## config.mk

```make
export PLATFORM = asap7
export DESIGN_NAME = tree_sum_accumulator
export DESIGN_NICKNAME = d
export VERILOG_FILES = /design/src/rtl/tree_sum_accumulator.sv
export SDC_FILE = /design/constraint.sdc
export NUM_CORES = 1
export LEC_CHECK = 0
export ABC_AREA = 1
export BUFFER_PORTS_ARGS = -buffer_cell BUFx2_ASAP7_75t_R
export CORE_UTILIZATION = 59
export CORNER = TC
export CTS_CLUSTER_SIZE = 25
export DETAILED_ROUTE_END_ITERATION = 8
export HOLD_SLACK_MARGIN = 10.0
export PLACE_DENSITY = 0.82
export SLEW_MARGIN = 20
export SYNTH_ARGS = -nofsm -noshare
export SYNTH_HDL_FRONTEND = slang
export SYNTH_SLANG_ARGS = --single-unit
export TNS_END_PERCENT = 50
```

## constraint.sdc

```tcl
# times in ps, capacitances in fF
create_clock -name clk -period 435 [get_ports clk]
set_clock_uncertainty 20 [all_clocks]
set_input_delay 65.25 -clock clk [delete_from_list [all_inputs] [get_ports clk]]
set_output_delay 65.25 -clock clk [all_outputs]
set_load 5 [all_outputs]
```

## src/rtl/tree_sum_accumulator.sv

```systemverilog
// Accumulates N_CHUNKS consecutive signed tree-adder sums into one wide result.
// Valid/ready on both sides; registered output with sticky signed-overflow flag.
module tree_sum_accumulator #(
    parameter int P        = 8,
    parameter int ACC_W    = 16,
    parameter int N_CHUNKS = 4
) (
    input  logic             clk,
    input  logic             rst,
    input  logic             in_valid,
    output logic             in_ready,
    input  logic [P-1:0]     in_sum,
    output logic             out_valid,
    input  logic             out_ready,
    output logic [ACC_W-1:0] out_acc,
    output logic             out_ovf
);

    localparam int CNT_W = (N_CHUNKS > 1) ? $clog2(N_CHUNKS) : 1;
    localparam logic [CNT_W-1:0] LAST_CNT = CNT_W'(N_CHUNKS - 1);

    typedef enum logic {
        EMPTY = 1'b0,
        FULL  = 1'b1
    } out_state_t;

    out_state_t       state_reg;
    out_state_t       state_next;

    logic [ACC_W-1:0] acc_reg;
    logic [CNT_W-1:0] chunk_cnt_reg;
    logic             ovf_sticky_reg;
    logic [ACC_W-1:0] out_acc_reg;
    logic             out_ovf_reg;

    logic [ACC_W-1:0] in_ext;
    logic [ACC_W-1:0] sum;
    logic             add_ovf;
    logic             accept;
    logic             last_beat;

    generate
        if (ACC_W > P) begin : g_sext
            assign in_ext = {{(ACC_W - P){in_sum[P-1]}}, in_sum};
        end else begin : g_same
            assign in_ext = in_sum;
        end
    endgenerate

    assign sum     = acc_reg + in_ext;
    // Signed overflow: operands agree in sign but the wrapped sum does not.
    assign add_ovf = (acc_reg[ACC_W-1] == in_ext[ACC_W-1]) &&
                     (sum[ACC_W-1] != acc_reg[ACC_W-1]);

    assign in_ready  = (state_reg == EMPTY) || out_ready;
    assign accept    = in_valid && in_ready;
    assign last_beat = accept && (chunk_cnt_reg == LAST_CNT);

    always_ff @(posedge clk) begin
        if (rst) begin
            state_reg <= EMPTY;
        end else begin
            state_reg <= state_next;
        end
    end

    always_comb begin
        state_next = state_reg;
        case (state_reg)
            EMPTY: begin
                if (last_beat) state_next = FULL;
            end
            FULL: begin
                if (last_beat)      state_next = FULL;
                else if (out_ready) state_next = EMPTY;
            end
            default: state_next = EMPTY;
        endcase
    end

    always_comb begin
        out_valid = (state_reg == FULL);
        out_acc   = out_acc_reg;
        out_ovf   = out_ovf_reg;
    end

    always_ff @(posedge clk) begin
        if (rst) begin
            acc_reg        <= '0;
            chunk_cnt_reg  <= '0;
            ovf_sticky_reg <= 1'b0;
            out_acc_reg    <= '0;
            out_ovf_reg    <= 1'b0;
        end else if (accept) begin
            if (last_beat) begin
                out_acc_reg    <= sum;
                out_ovf_reg    <= ovf_sticky_reg | add_ovf;
                acc_reg        <= '0;
                chunk_cnt_reg  <= '0;
                ovf_sticky_reg <= 1'b0;
            end else begin
                acc_reg        <= sum;
                chunk_cnt_reg  <= chunk_cnt_reg + 1'b1;
                ovf_sticky_reg <= ovf_sticky_reg | add_ovf;
            end
        end
    end

endmodule

```

# --- Word-level counts from Yosys, hierarchy flattened ---
# Index checks and enable logic that the tools add are counted.
totals:
  output_inout_bits: 19
  wordCells: 25
  mem_bits_rw: 0
  memories: 0
  inputBits: 12
  latch_bits: 0
  rom_bits: 0
  ff_bits: 37
classes:
  div: 0
  mul: 0
  shift: 0
  n_eq_ne: 3
  n_lt_le_gt_ge: 0
  n_mux: 7
  n_reduce_logical: 5
  bitwise: 2
  n_addsub: 2
ops:
  columns: ["op", "n"]
  rows:
  - ["$add 16x16->16", 1]
  - ["$mux 16", 1]
  - ["$mux 1", 4]
  - ["$logic_and 1x1->1", 3]
  - ["$add 2x1->2 const B", 1]
  - ["$eq 2x2->1 const B", 1]
  - ["$mux 2", 1]
  - ["$pmux 1 s2", 1]
  - ["$reduce_and 2->1", 1]
  - ["$eq 1x1->1", 1]
  - ["$logic_or 1x1->1", 1]
  - ["$ne 1x1->1", 1]
  - ["$not 1->1", 1]
  - ["$or 1x1->1", 1]

# --- Longest topological paths before layout ---
# Gate-level depths: netlist of run 1.
logic_depth:
  word_depth: 6
  ltp_mapped: 12
  mapped_depth_nobuf: 11

# --- Worst setup path before layout of run 1 ---
# No wires, ideal clock.
synth_timing:
  kind: "register -> register"
  from: "register acc_reg[1]"
  to: "register out_acc_reg[10] (netlist: out_acc[10])"
  t_required_ps: 394.2
  period_less_slack_ps: 312.3
  setup_time_ps: 20.8
  arrival_time_ps: 271.5
  setup_slack_ps: 122.7
  stages_incl_launch_ff: 11
  path_buffers: 0
  path_cell_list: "DFFHQNx1 -> INVx1 -> FAx1 -> NOR2x1 -> OAI21x1 -> INVx1 -> AOI21x1 -> OAI21x1 -> NOR2x1 -> NOR2x1 -> OAI22x1"
synth_via:
  elab_chain_len: 1
synth_rtl:
  columns: ["element", "line", "rtl"]
  rows:
  - ["from (decl)", "30", "logic [ACC_W-1:0] acc_reg;"]
  - ["from (signal assigned)", "102", "acc_reg <= sum;"]
  - ["$add 16x16->16", "50", "assign sum = acc_reg + in_ext;"]
  - ["to (signal assigned)", "96", "out_acc_reg <= sum;"]
  - ["to (decl)", "33", "logic [ACC_W-1:0] out_acc_reg;"]
# Every way passes these cells.
# A chain may end at the register's enable or synchronous reset.

# --- Worst setup path after layout of run 1 ---
layout_timing:
  from: "register state_reg (netlist: out_valid)"
  to: "register acc_reg[4]"
layout_via:
  elab_chain_len: 5
layout_rtl:
  columns: ["element", "line", "rtl"]
  rows:
  - ["from (decl)", "27", "out_state_t state_reg;"]
  - ["from (signal assigned)", "63", "state_reg <= state_next;"]
  - ["$not 1->1 (*)", null, null]
  - ["$logic_or 1x1->1 (*)", "55", "assign in_ready = (state_reg == EMPTY) || out_ready;"]
  - ["$logic_and 1x1->1 (*)", "56", "assign accept = in_valid && in_ready;"]
  - ["$logic_and 1x1->1", "57", "assign last_beat = accept && (chunk_cnt_reg == LAST_CNT);"]
  - ["$mux 16", "95", "if (last_beat) begin"]
# Every way passes the cells marked *; elsewhere a longest branch is shown, timed or not.

==> flow_summary.ini, run 1 <==
[timing]
finalSetupTns_ps = 0
tightest_slew_ps = 132
setup_viol = 0
finalHoldWorstSlack_ps = 13.2
final_hold_viol_count = 0
grt_setup_unrepaired = false
final_min_period_over_clock_period_pct = 78.6
max_freq_mhz = 2920
report.final.slew_viol_count = 0
slew-limit-headroom_pct = 58.7
post-route-min-period_ps = 342

[finish]
fin_util_pct = 68.8
final_nets = 342
post_layout_nonfiller_instances = 386
drive_gt1_share_pct = 29.7
antenna_cells_inserted = 0
synthToLayoutAreaGrowth_pct = 11.0

[clock_network]
post_cts_resized = 0
cts_htree_levels = 2
tritoncts_clock_tree = built
insertion_delay_ps = 57
cts_setup_buffers = 0
clkTransAtPathRegs_ps = 42
cell_chosen_for_the_clock_root = BUFx2_ASAP7_75t_R
sink_count_of_the_clock_tree = 37
clockBufferDepth = 2
cts-buffers-inserted = 5
ctsHoldBuffers = 0

[die]
floorplan.rows = 28
ios = 31
initial_utilization_pct = 62.0
dieWidth_um = 9.89
floorplan.core_area_um2 = 59.2
die_h_um = 9.89
design.die.area_um2 = 97.8

[yosys]
post_synth_instance_area_um2 = 36.7
netlist.area_leader.share_pct = 29.4
synth_flop_cell = DFFHQNx1_ASAP7_75t_R
synthesis.nets = 312
yosys_warnings = 1
synth-seq-cells = 37
ys_top_cells_by_area = DFFHQNx1_ASAP7_75t_R (29%), AOI21x1_ASAP7_75t_R (7.3%), NOR2x1_ASAP7_75t_R (6.9%)
synthesis.area_per_instance_um2 = 0.123
syn_inst = 299
synth-async-reset-ratio_pct = 0
synth_cell_type_count = 32
seq_area_frac_synth_pct = 29.4
synth_top_area_cell = DFFHQNx1_ASAP7_75t_R

[placed_design]
detailed_place_hpwl_um = 524
numPortBuffers = 30
gp_congestion = 0.555
placed_cells_incl_taps = 378

[routing]
vias = 2420
routed_length_per_placed_instance_um = 1.67
drt_first_iter_violations = 33
drc = 0
routed_wirelength_um = 644
drt_first_pass_iters = 2
detail_route.vias_per_cell = 6.27
drt.antenna.violating_nets = 0

[critical_path]
setup.worst_path.end_class = flip-flop
crit_path_start_kind = flip-flop
path_max_fanout = 16
worst-endpoint-required_ps = 461
crit_type = reg -> reg
cp.arrival_ps = 368

[global_routing]
gr-total-overflow = 0
grt_use_total_pct = 8.64
via_count_of_the_first_global_routing_pass = 2429
grt_start_max_net_pins = 17
grt_pass1_wl_um = 1090

[hold_path]
hold_class = in -> reg

[flow_run]
max_cap_viols = 0

[power_and_ir_drop]
leakage_nw = 33.7
power.ir.vdd_worst_mv = 2.50
finalPower_mw = 0.312
power_density_mw_per_mm2 = 7660

[status]
outcome = complete, no violations
==> routing by layer <==
| layer | routed length [µm] | global-route usage [%] | up-vias | share of wire (%) |
|---|---|---|---|---|
| M7 | 0 | 0 | - | 0 |
| M6 | 0 | 0 | 0 | 0 |
| M5 | 18 | 1.94 | 0 | 2.8 |
| M4 | 45 | 2.73 | 21 | 7.0 |
| M3 | 332 | 18.9 | 86 | 52 |
| M2 | 247 | 18.1 | 1315 | 38 |
| M1 | - | - | 998 | - |
==> stage by stage <==
step	area, µm²	setup slack [ps]
final	40.7	93.0
after global routing	40.7	79.8
after CTS	40.7	94.5
after detailed placement	39.8	77.9
after global placement	39.8	84.9
after floorplan	36.7	123
==> cells in the mapped netlist (5+ instances only) <==
master	instances
BUFx2_ASAP7_75t_R	5
OAI21x1_ASAP7_75t_R	16
AO21x1_ASAP7_75t_R	24
INVx1_ASAP7_75t_R	52
OAI22x1_ASAP7_75t_R	5
NAND2x1_ASAP7_75t_R	18
XOR2x2_ASAP7_75t_R	13
AOI21x1_ASAP7_75t_R	23
NOR2x1_ASAP7_75t_R	29
AO22x1_ASAP7_75t_R	16
DFFHQNx1_ASAP7_75t_R	37
AND2x2_ASAP7_75t_R	17
XNOR2x2_ASAP7_75t_R	9
==> worst paths after layout <==
kind                             startpoint     endpoint  slack [ps]  cells past startpoint
worst max register to register    out_valid   acc_reg[4]          93                      7
worst min register to register  out_acc[12]  out_acc[12]          34                      1
worst max-delay path              out_valid   acc_reg[4]          93                      7
worst min-delay path                    rst   acc_reg[9]          13                      2
==> cells in the final DEF (no fill, tap or decap) <==
cell type             synthesis  final
INVx1_ASAP7_75t_R            52     52
XNOR2x1_ASAP7_75t_R           3      3
INVx2_ASAP7_75t_R             3      3
XOR2x2_ASAP7_75t_R           13     13
FAx1_ASAP7_75t_R              1      1
OA21x2_ASAP7_75t_R            4      4
XNOR2x2_ASAP7_75t_R           9      9
BUFx2_ASAP7_75t_R             5     35
DFFHQNx1_ASAP7_75t_R         37     37
INVx3_ASAP7_75t_R             1      2
NAND2x2_ASAP7_75t_R           1      1
AOI22x1_ASAP7_75t_R           2      2
INVx4_ASAP7_75t_R             2      2
AND3x1_ASAP7_75t_R            2      2
XOR2x1_ASAP7_75t_R            3      3
AND2x4_ASAP7_75t_R            1      1
AND2x2_ASAP7_75t_R           17     17
OAI21x1_ASAP7_75t_R          16     16
AO21x1_ASAP7_75t_R           24     24
OR2x2_ASAP7_75t_R             3      3
AO22x1_ASAP7_75t_R           16     16
NOR2x1_ASAP7_75t_R           29     29
NAND3x2_ASAP7_75t_R           1      1
INVx5_ASAP7_75t_R             0      1
AOI21x1_ASAP7_75t_R          23     23
NAND2x1_ASAP7_75t_R          18     18
AO22x2_ASAP7_75t_R            1      1
NOR2x2_ASAP7_75t_R            3      3
BUFx24_ASAP7_75t_R            0      1
AND3x4_ASAP7_75t_R            1      1
OR3x1_ASAP7_75t_R             1      1
OAI22x1_ASAP7_75t_R           5      5
==> power by group <==
part           internal (mW)  switching [mW]  total, mW  leakage (nW)
clock                 0.0369          0.0394     0.0763          1.26
combinational         0.0508          0.0666      0.117          24.2
sequential             0.111         0.00778      0.118          8.21
total                  0.198           0.114      0.312          33.7
==> final cells by class <==
type                            count  area, µm²
Inverter                           58       2.70
Fill cell                         306       18.5
Sequential cell                    37       10.8
Clock buffer                        6      0.802
Multi-Input combinational cell    197       22.5
Timing Repair Buffer               30       2.19
Clock inverter                      2      0.175
Tap cell                           56       1.63
==> critical path, cell delays in order (launching register included) <==
cell and delay [ps]:
DFFHQNx1_ASAP7_75t_R 65, NOR2x1_ASAP7_75t_R 23, INVx3_ASAP7_75t_R 19, AND2x2_ASAP7_75t_R 35, INVx1_ASAP7_75t_R 31, NOR2x1_ASAP7_75t_R 72, AO22x1_ASAP7_75t_R 42, AND2x2_ASAP7_75t_R 20
==> logic make-up after synthesis <==
family	synth area share, %
AOI/OAI and AO/OA	28.1
xor gates and xnor gates	12.5
adders and majority gates	0.556
buffers and inverters	9.45
DFF	29.4
and+or+nand+nor	20.0
No activity file was read; power rests on OpenSTA's default activity.
==> inputs of run 2 (changes only) <==
Settings changed: ABC_AREA 1 to 0, CORE_UTILIZATION 59 to 54, PLACE_DENSITY 0.82 to 0.79.
Clock period 435 ps to 290 ps, I/O delays scaled along.
==> run 2 against run 1 <==
  * The run now ends with negative setup slack unresolved
  * Non-clock buffer count is 69 higher
  * Flip-flop and latch count is the same
  * Wire length up 23%
  * Hold slack worse by 1.5 ps
  * Total power increased by 73%
  * Combinational power increased by 82%
  * Fmax decreased by 4.9%
  * Sequential share of layout area is 4.1 points lower
  * Die area up 11%
  * Sequential power up 53%
  * First-iteration DRC count increased by 33%
  * Clock-buffer cell count grew 2
==> flow_summary.ini, run 2 <==
[timing]
report.final.slew_viol_count = 0
final_min_period_over_clock_period_pct = 124
setup_ws_ps = -69.5
setup_viol = 29
slew-limit-headroom_pct = 74.9
max_freq_mhz = 2780
finalHoldWorstSlack_ps = 11.7
post-route-min-period_ps = 359
tightest_slew_ps = 80.4
final_hold_viol_count = 0
grt_setup_unrepaired = true

[yosys]
post_synth_instance_area_um2 = 38.1
synth_flop_cell = DFFHQNx1_ASAP7_75t_R
ys_top_cells_by_area = DFFHQNx1_ASAP7_75t_R (28%), XNOR2x2_ASAP7_75t_R (6.3%), OA211x2_ASAP7_75t_R (5.5%)
netlist.area_leader.share_pct = 28.3
netlist_top_cells_count = DFFHQNx1_ASAP7_75t_R (37), INVx1_ASAP7_75t_R (33), NAND2x1_ASAP7_75t_R (22)
synth.most_common_cell = DFFHQNx1_ASAP7_75t_R
yosys_warnings = 1
synthesis.nets = 321
syn_inst = 308
synth_cell_type_count = 39
synthesis.area_per_instance_um2 = 0.124
seq_area_frac_synth_pct = 28.3
synth_top_area_cell = DFFHQNx1_ASAP7_75t_R
synth-async-reset-ratio_pct = 0
synth-seq-cells = 37

[power_and_ir_drop]
leakage_nw = 46.7
power_density_mw_per_mm2 = 11200
finalPower_mw = 0.539
power.ir.vdd_worst_mv = 3.11

[placed_design]
detailed_place_hpwl_um = 589
place_worst_setup_slack_ps = -85.3
placed_cells_incl_taps = 438
place_area_um2 = 45.9
gp_congestion = 0.546
numPortBuffers = 30

[routing]
m2Wirelength_um = 279
m3RoutedLength_um = 417
detail_route.vias_per_cell = 6.62
routed_length_per_placed_instance_um = 1.73
dr_wl_m4_um = 75
routed_wirelength_um = 789
vias = 3026
drc = 0
drt.antenna.violating_nets = 0
drt_first_iter_violations = 44
drt_first_pass_iters = 4

[critical_path]
slowest_delay_ps = 62
crit_path_cell_trace = INVx1 > AND2x2 > FAx1 > INVx1 > MAJx2 > AOI211x1 > OA31x2 > OR4x1 > AND5x1 > AO221x2
crit_type = reg -> reg
path_max_fanout = 6
cp_top_family = simple AND/OR/NAND/NOR gates
rrSetupSlack_ps = -69
worst-endpoint-required_ps = 312
crit_path_start_kind = flip-flop
cp.arrival_ps = 381
critical_path.slowest_cell = DFFHQNx1_ASAP7_75t_R
timing.critical_path.buf_inv = 2
setup.worst_path.end_class = flip-flop
critical-path-top-cell-by-count = INVx1_ASAP7_75t_R

[clock_network]
cts_htree_levels = 2
clockBufferDepth = 2
sink_count_of_the_clock_tree = 37
tritoncts_clock_tree = built
cts-buffers-inserted = 5
clkTransAtPathRegs_ps = 40
insertion_delay_ps = 56
cell_chosen_for_the_clock_root = BUFx2_ASAP7_75t_R

[global_routing]
grt_start_max_net_pins = 28
grt_pass1_wl_um = 1290
grt_use_total_pct = 9.04
via_count_of_the_first_global_routing_pass = 2959
gr-total-overflow = 0

[die]
ios = 31
dieWidth_um = 10.4
design.die.area_um2 = 108
die_h_um = 10.4
initial_utilization_pct = 56.2
floorplan.core_area_um2 = 67.8
floorplan.rows = 30

[status]
failed_checks = negative setup slack
outcome = finished, violations left

[finish]
post_layout_nonfiller_instances = 457
antenna_cells_inserted = 0
final_nets = 409
synthToLayoutAreaGrowth_pct = 26.9
drive_gt1_share_pct = 51.9
layout.cells.most_common_list = BUFx3_ASAP7_75t_R (63), BUFx2_ASAP7_75t_R (37), DFFHQNx1_ASAP7_75t_R (36), INVx1_ASAP7_75t_R (33), NAND2x1_ASAP7_75t_R (22)
most_frequent_standard_cell_in_the_layout_excluding_fill_and_tap_cells = BUFx3_ASAP7_75t_R
final_cell_area_um2 = 48.3

[hold_path]
hold_class = in -> reg

[flow_run]
max_cap_viols = 0
==> run 2: cell count changes after synthesis, sizes merged, moves of 8 or more <==
cell and delta:
AOI21 -17, OA21 +10, AO22 -16, BUF +11, XOR2 -12, OA211 +18
INV -19, OAI21 -9, NOR2 -16, OR2 +8, OR3 +10, AO21 -13
==> run 2: path summary, 6_finish.rpt <==
path	start	endpoint	cells after the start
min	rst	out_valid	3
max	acc_reg[0]	out_acc[12]	10
min reg2reg	out_acc[5]	out_acc[5]	2
max reg2reg	acc_reg[0]	out_acc[12]	10
==> run 2: metal layers <==
metal	GRT usage [%]	share of wire, %	vias to the layer above
M2	18.9	35	1611
M3	20.2	53	157
M5	1.92	2.2	0
M1	-	-	1240
M7	0	0	-
M6	0	0	0
M4	2.40	9.5	18
==> run 2: cell families (layout without fill, tap and decap cells) <==
family                   after synthesis  after routing  share of synthesized area [%]
AO/OA/AOI/OAI                         87             87                           28.6
adder cells (fa/ha/maj)                4              4                           1.57
AND/OR/NAND/NOR                      103            103                           24.7
XOR/XNOR                              20             20                           8.46
flip-flops                            37             37                           28.3
buffers and inverters                 57            146                           8.38
==> run 2: metrics by stage <==
stage          TNS, ps  utilization (%)
2_1_floorplan    -1064                -
6_report         -1187             71.3
3_3_place_gp      -956             67.8
3_5_place_dp     -1075             67.8
4_1_cts           -898             70.6
5_1_grt          -1490             71.3
==> run 2: final cells by class <==
cell class / count / area (µm²)
timing repair buffer: 99 / 8.50
clock buffer: 8 / 1.31
tap: 60 / 1.75
inverter: 39 / 1.81
fill: 343 / 19.5
sequential: 37 / 10.8
multi-input combinational: 214 / 24.2
==> run 2: where the power goes <==
group | total, mW | switching (mW) | internal (mW) | leakage, nW
Sequential | 0.181 | 0.0141 | 0.167 | 8.27
Clock | 0.145 | 0.0554 | 0.0891 | 1.84
Combinational | 0.213 | 0.0998 | 0.113 | 36.6
==> run 2: what timing repair did <==
action,CTS,global route
gates resized for setup,1,2
endpoints found under the setup margin,26,33
hold buffers,1,0
pin swaps,34,17
setup buffers,6,4
hold endpoints to repair,1,0
==> run 2: tightest hold or removal path, stage by stage <==
cell and delay (ps):
BUFx2_ASAP7_75t_R 16, BUFx3_ASAP7_75t_R 33, AOI21x1_ASAP7_75t_R 13
==> inputs of run 3 (changes only) <==
Settings changed: CORE_UTILIZATION 54 to 47, PLACE_DENSITY 0.79 to 0.7.
==> run 3 against run 2 <==
  * The flow still finishes with violations (negative setup slack)
  * Hold slack better by 6.5 ps
  * Clock power down 34%
  * Fmax down 2.7%
  * Total power down 8.0%
  * Register-to-register slack worse by 9.8 ps
  * Clock-buffer cell count down 2
  * Sequential power about the same
  * Via count up 0.23%
  * Combinational power up 2%
  * Flip-flop and latch count unchanged
  * Critical endpoint unchanged
  * Largest power group unchanged
  * Highest routed layer unchanged
==> flow_summary.ini, run 3 (synthesized netlist as in run 2, its figures left out) <==
[status]
outcome = finished, violations left
failed_checks = negative setup slack

[timing]
grt_setup_unrepaired = true
report.final.slew_viol_count = 0
tightest_slew_ps = 83.9
setup_viol = 27
max_freq_mhz = 2710
setup_ws_ps = -79.3
post-route-min-period_ps = 369
slew-limit-headroom_pct = 73.8
final_hold_viol_count = 0
finalSetupTns_ps = -1306
final_min_period_over_clock_period_pct = 127

[finish]
fillers = 421
layout.cells.most_common_list = BUFx3_ASAP7_75t_R (62), DFFHQNx1_ASAP7_75t_R (37), BUFx2_ASAP7_75t_R (37), INVx1_ASAP7_75t_R (33), NAND2x1_ASAP7_75t_R (21)
drive_gt1_share_pct = 52.3
post_layout_nonfiller_instances = 466
most_frequent_standard_cell_in_the_layout_excluding_fill_and_tap_cells = BUFx3_ASAP7_75t_R
final_nets = 412
fin_util_pct = 60.8
synthToLayoutAreaGrowth_pct = 27.5
antenna_cells_inserted = 0

[critical_path]
cp_num_cells = 10
capture_point_of_the_critical_path = out_acc[12]
path_max_fanout = 5
cp.arrival_ps = 394
critical_path.slowest_cell = DFFHQNx1_ASAP7_75t_R
source_of_the_worst_register_to_register_timing_path = acc_reg[0]
crit_path_cell_trace = INVx1 > AND2x2 > FAx1 > INVx1 > MAJx2 > AOI211x1 > OA31x2 > OR4x1 > AND5x1 > AO221x2
r2r_end = out_acc[12]
timing.critical_path.buf_inv = 2
worst-endpoint-required_ps = 314
cp_top_family = compound AO/OA/AOI/OAI gates
worstSetupStartpoint = acc_reg[0]
setup.worst_path.end_class = flip-flop
slowest_delay_ps = 62
crit_type = reg -> reg
critical-path-top-cell-by-count = INVx1_ASAP7_75t_R
rrSetupSlack_ps = -79
path_depth_of_the_worst_reg2reg_path = 10
crit_path_start_kind = flip-flop

[clock_network]
cell_chosen_for_the_clock_root = BUFx2_ASAP7_75t_R
tritoncts_clock_tree = built
clkTransAtPathRegs_ps = 41
cts_htree_levels = 2
sink_count_of_the_clock_tree = 37
insertion_delay_ps = 56
clockBufferDepth = 2
cts-buffers-inserted = 5

[routing]
detail_route.vias_per_cell = 6.51
routed_wirelength_um = 780
drc = 0
drt_first_iter_violations = 72
drt.antenna.violating_nets = 0
drt_first_pass_iters = 6
vias = 3033
routed_length_per_placed_instance_um = 1.67

[placed_design]
place_worst_setup_slack_ps = -81.4
placed_cells_incl_taps = 445
gp_congestion = 0.538
numPortBuffers = 30
detailed_place_hpwl_um = 588

[die]
dieWidth_um = 11.0
die_h_um = 11.0
initial_utilization_pct = 47.7
design.die.area_um2 = 121
floorplan.core_area_um2 = 79.9
ios = 31
floorplan.rows = 33

[global_routing]
grt_start_max_net_pins = 28
grt_pass1_wl_um = 1290
gr-total-overflow = 0
via_count_of_the_first_global_routing_pass = 2952
grt_use_total_pct = 7.99

[power_and_ir_drop]
finalPower_mw = 0.496
power.ir.vdd_worst_mv = 3.26
power_density_mw_per_mm2 = 10200
leakage_nw = 46.5

[flow_run]
max_cap_viols = 0

[hold_path]
hold_class = in -> reg
-- run 3: how the worst min path moves through the flow --
stage                     startpoint  slack (ps)         end  depth (start not counted)
after floorplan           out_acc[5]          41  out_acc[5]                          2
after global placement    out_acc[5]          43  out_acc[5]                          2
after detailed placement  out_acc[5]          44  out_acc[5]                          2
after CTS                  in_sum[0]          19  acc_reg[0]                          5
after global routing        in_valid          19  acc_reg[5]                          5
final                      in_sum[5]          18  acc_reg[5]                          4
-- run 3: stage by stage --
stage	hold slack (ps)	area (µm²)
CTS	19.4	47.8
detailed placement	43.5	46.3
floorplan	41.3	38.1
global route	18.9	48.5
finish	18.2	48.5
global placement	43.2	46.3
-- run 3: routing by layer --
metal | up-vias | part of all wire (%) | track usage (%) | wire length [µm]
M6 | 0 | 0 | 0 | 0
M1 | 1245 | - | - | -
M3 | 132 | 53 | 17.8 | 411
M4 | 16 | 8.5 | 2.64 | 66
M2 | 1640 | 37 | 16.5 | 288
M7 | - | 0 | 0 | 0
M5 | 0 | 1.5 | 1.41 | 12
-- run 3: cell type report --
type	count	area [µm²]	area share, %
multi-input cells	214	24.3	50.1
flip-flops and latches	37	10.8	22.2
repair buffers	102	8.92	18.4
well taps	66	1.92	3.97
inverters	39	1.81	3.72
clock buffers	6	0.569	1.17
clock inverters	2	0.204	0.421
-- run 3: power by group --
part / total, mW / internal (mW) / switching [mW]
Clock: 0.0958 / 0.0365 / 0.0593
Combinational: 0.218 / 0.119 / 0.0994
Sequential: 0.182 / 0.167 / 0.0148
Total: 0.496 / 0.322 / 0.173
-- run 3: worst register-to-register path, stage delays in order, from the launching register on --
cell                  delay, ps
DFFHQNx1_ASAP7_75t_R         62
INVx1_ASAP7_75t_R            13
AND2x2_ASAP7_75t_R           22
FAx1_ASAP7_75t_R             27
INVx1_ASAP7_75t_R            17
MAJx2_ASAP7_75t_R            32
AOI211x1_ASAP7_75t_R         29
OA31x2_ASAP7_75t_R           46
OR4x1_ASAP7_75t_R            28
AND5x1_ASAP7_75t_R           40
AO221x2_ASAP7_75t_R          23
-- run 3: what timing repair did --
| item | 4_1_cts | 5_1_grt |
|---|---|---|
| resized for setup | 1 | 3 |
| setup buffers | 6 | 5 |
| hold buffers | 2 | 0 |
| setup endpoints to repair | 28 | 32 |
| endpoints found under the hold margin | 2 | 0 |
| pin swaps | 33 | 18 |
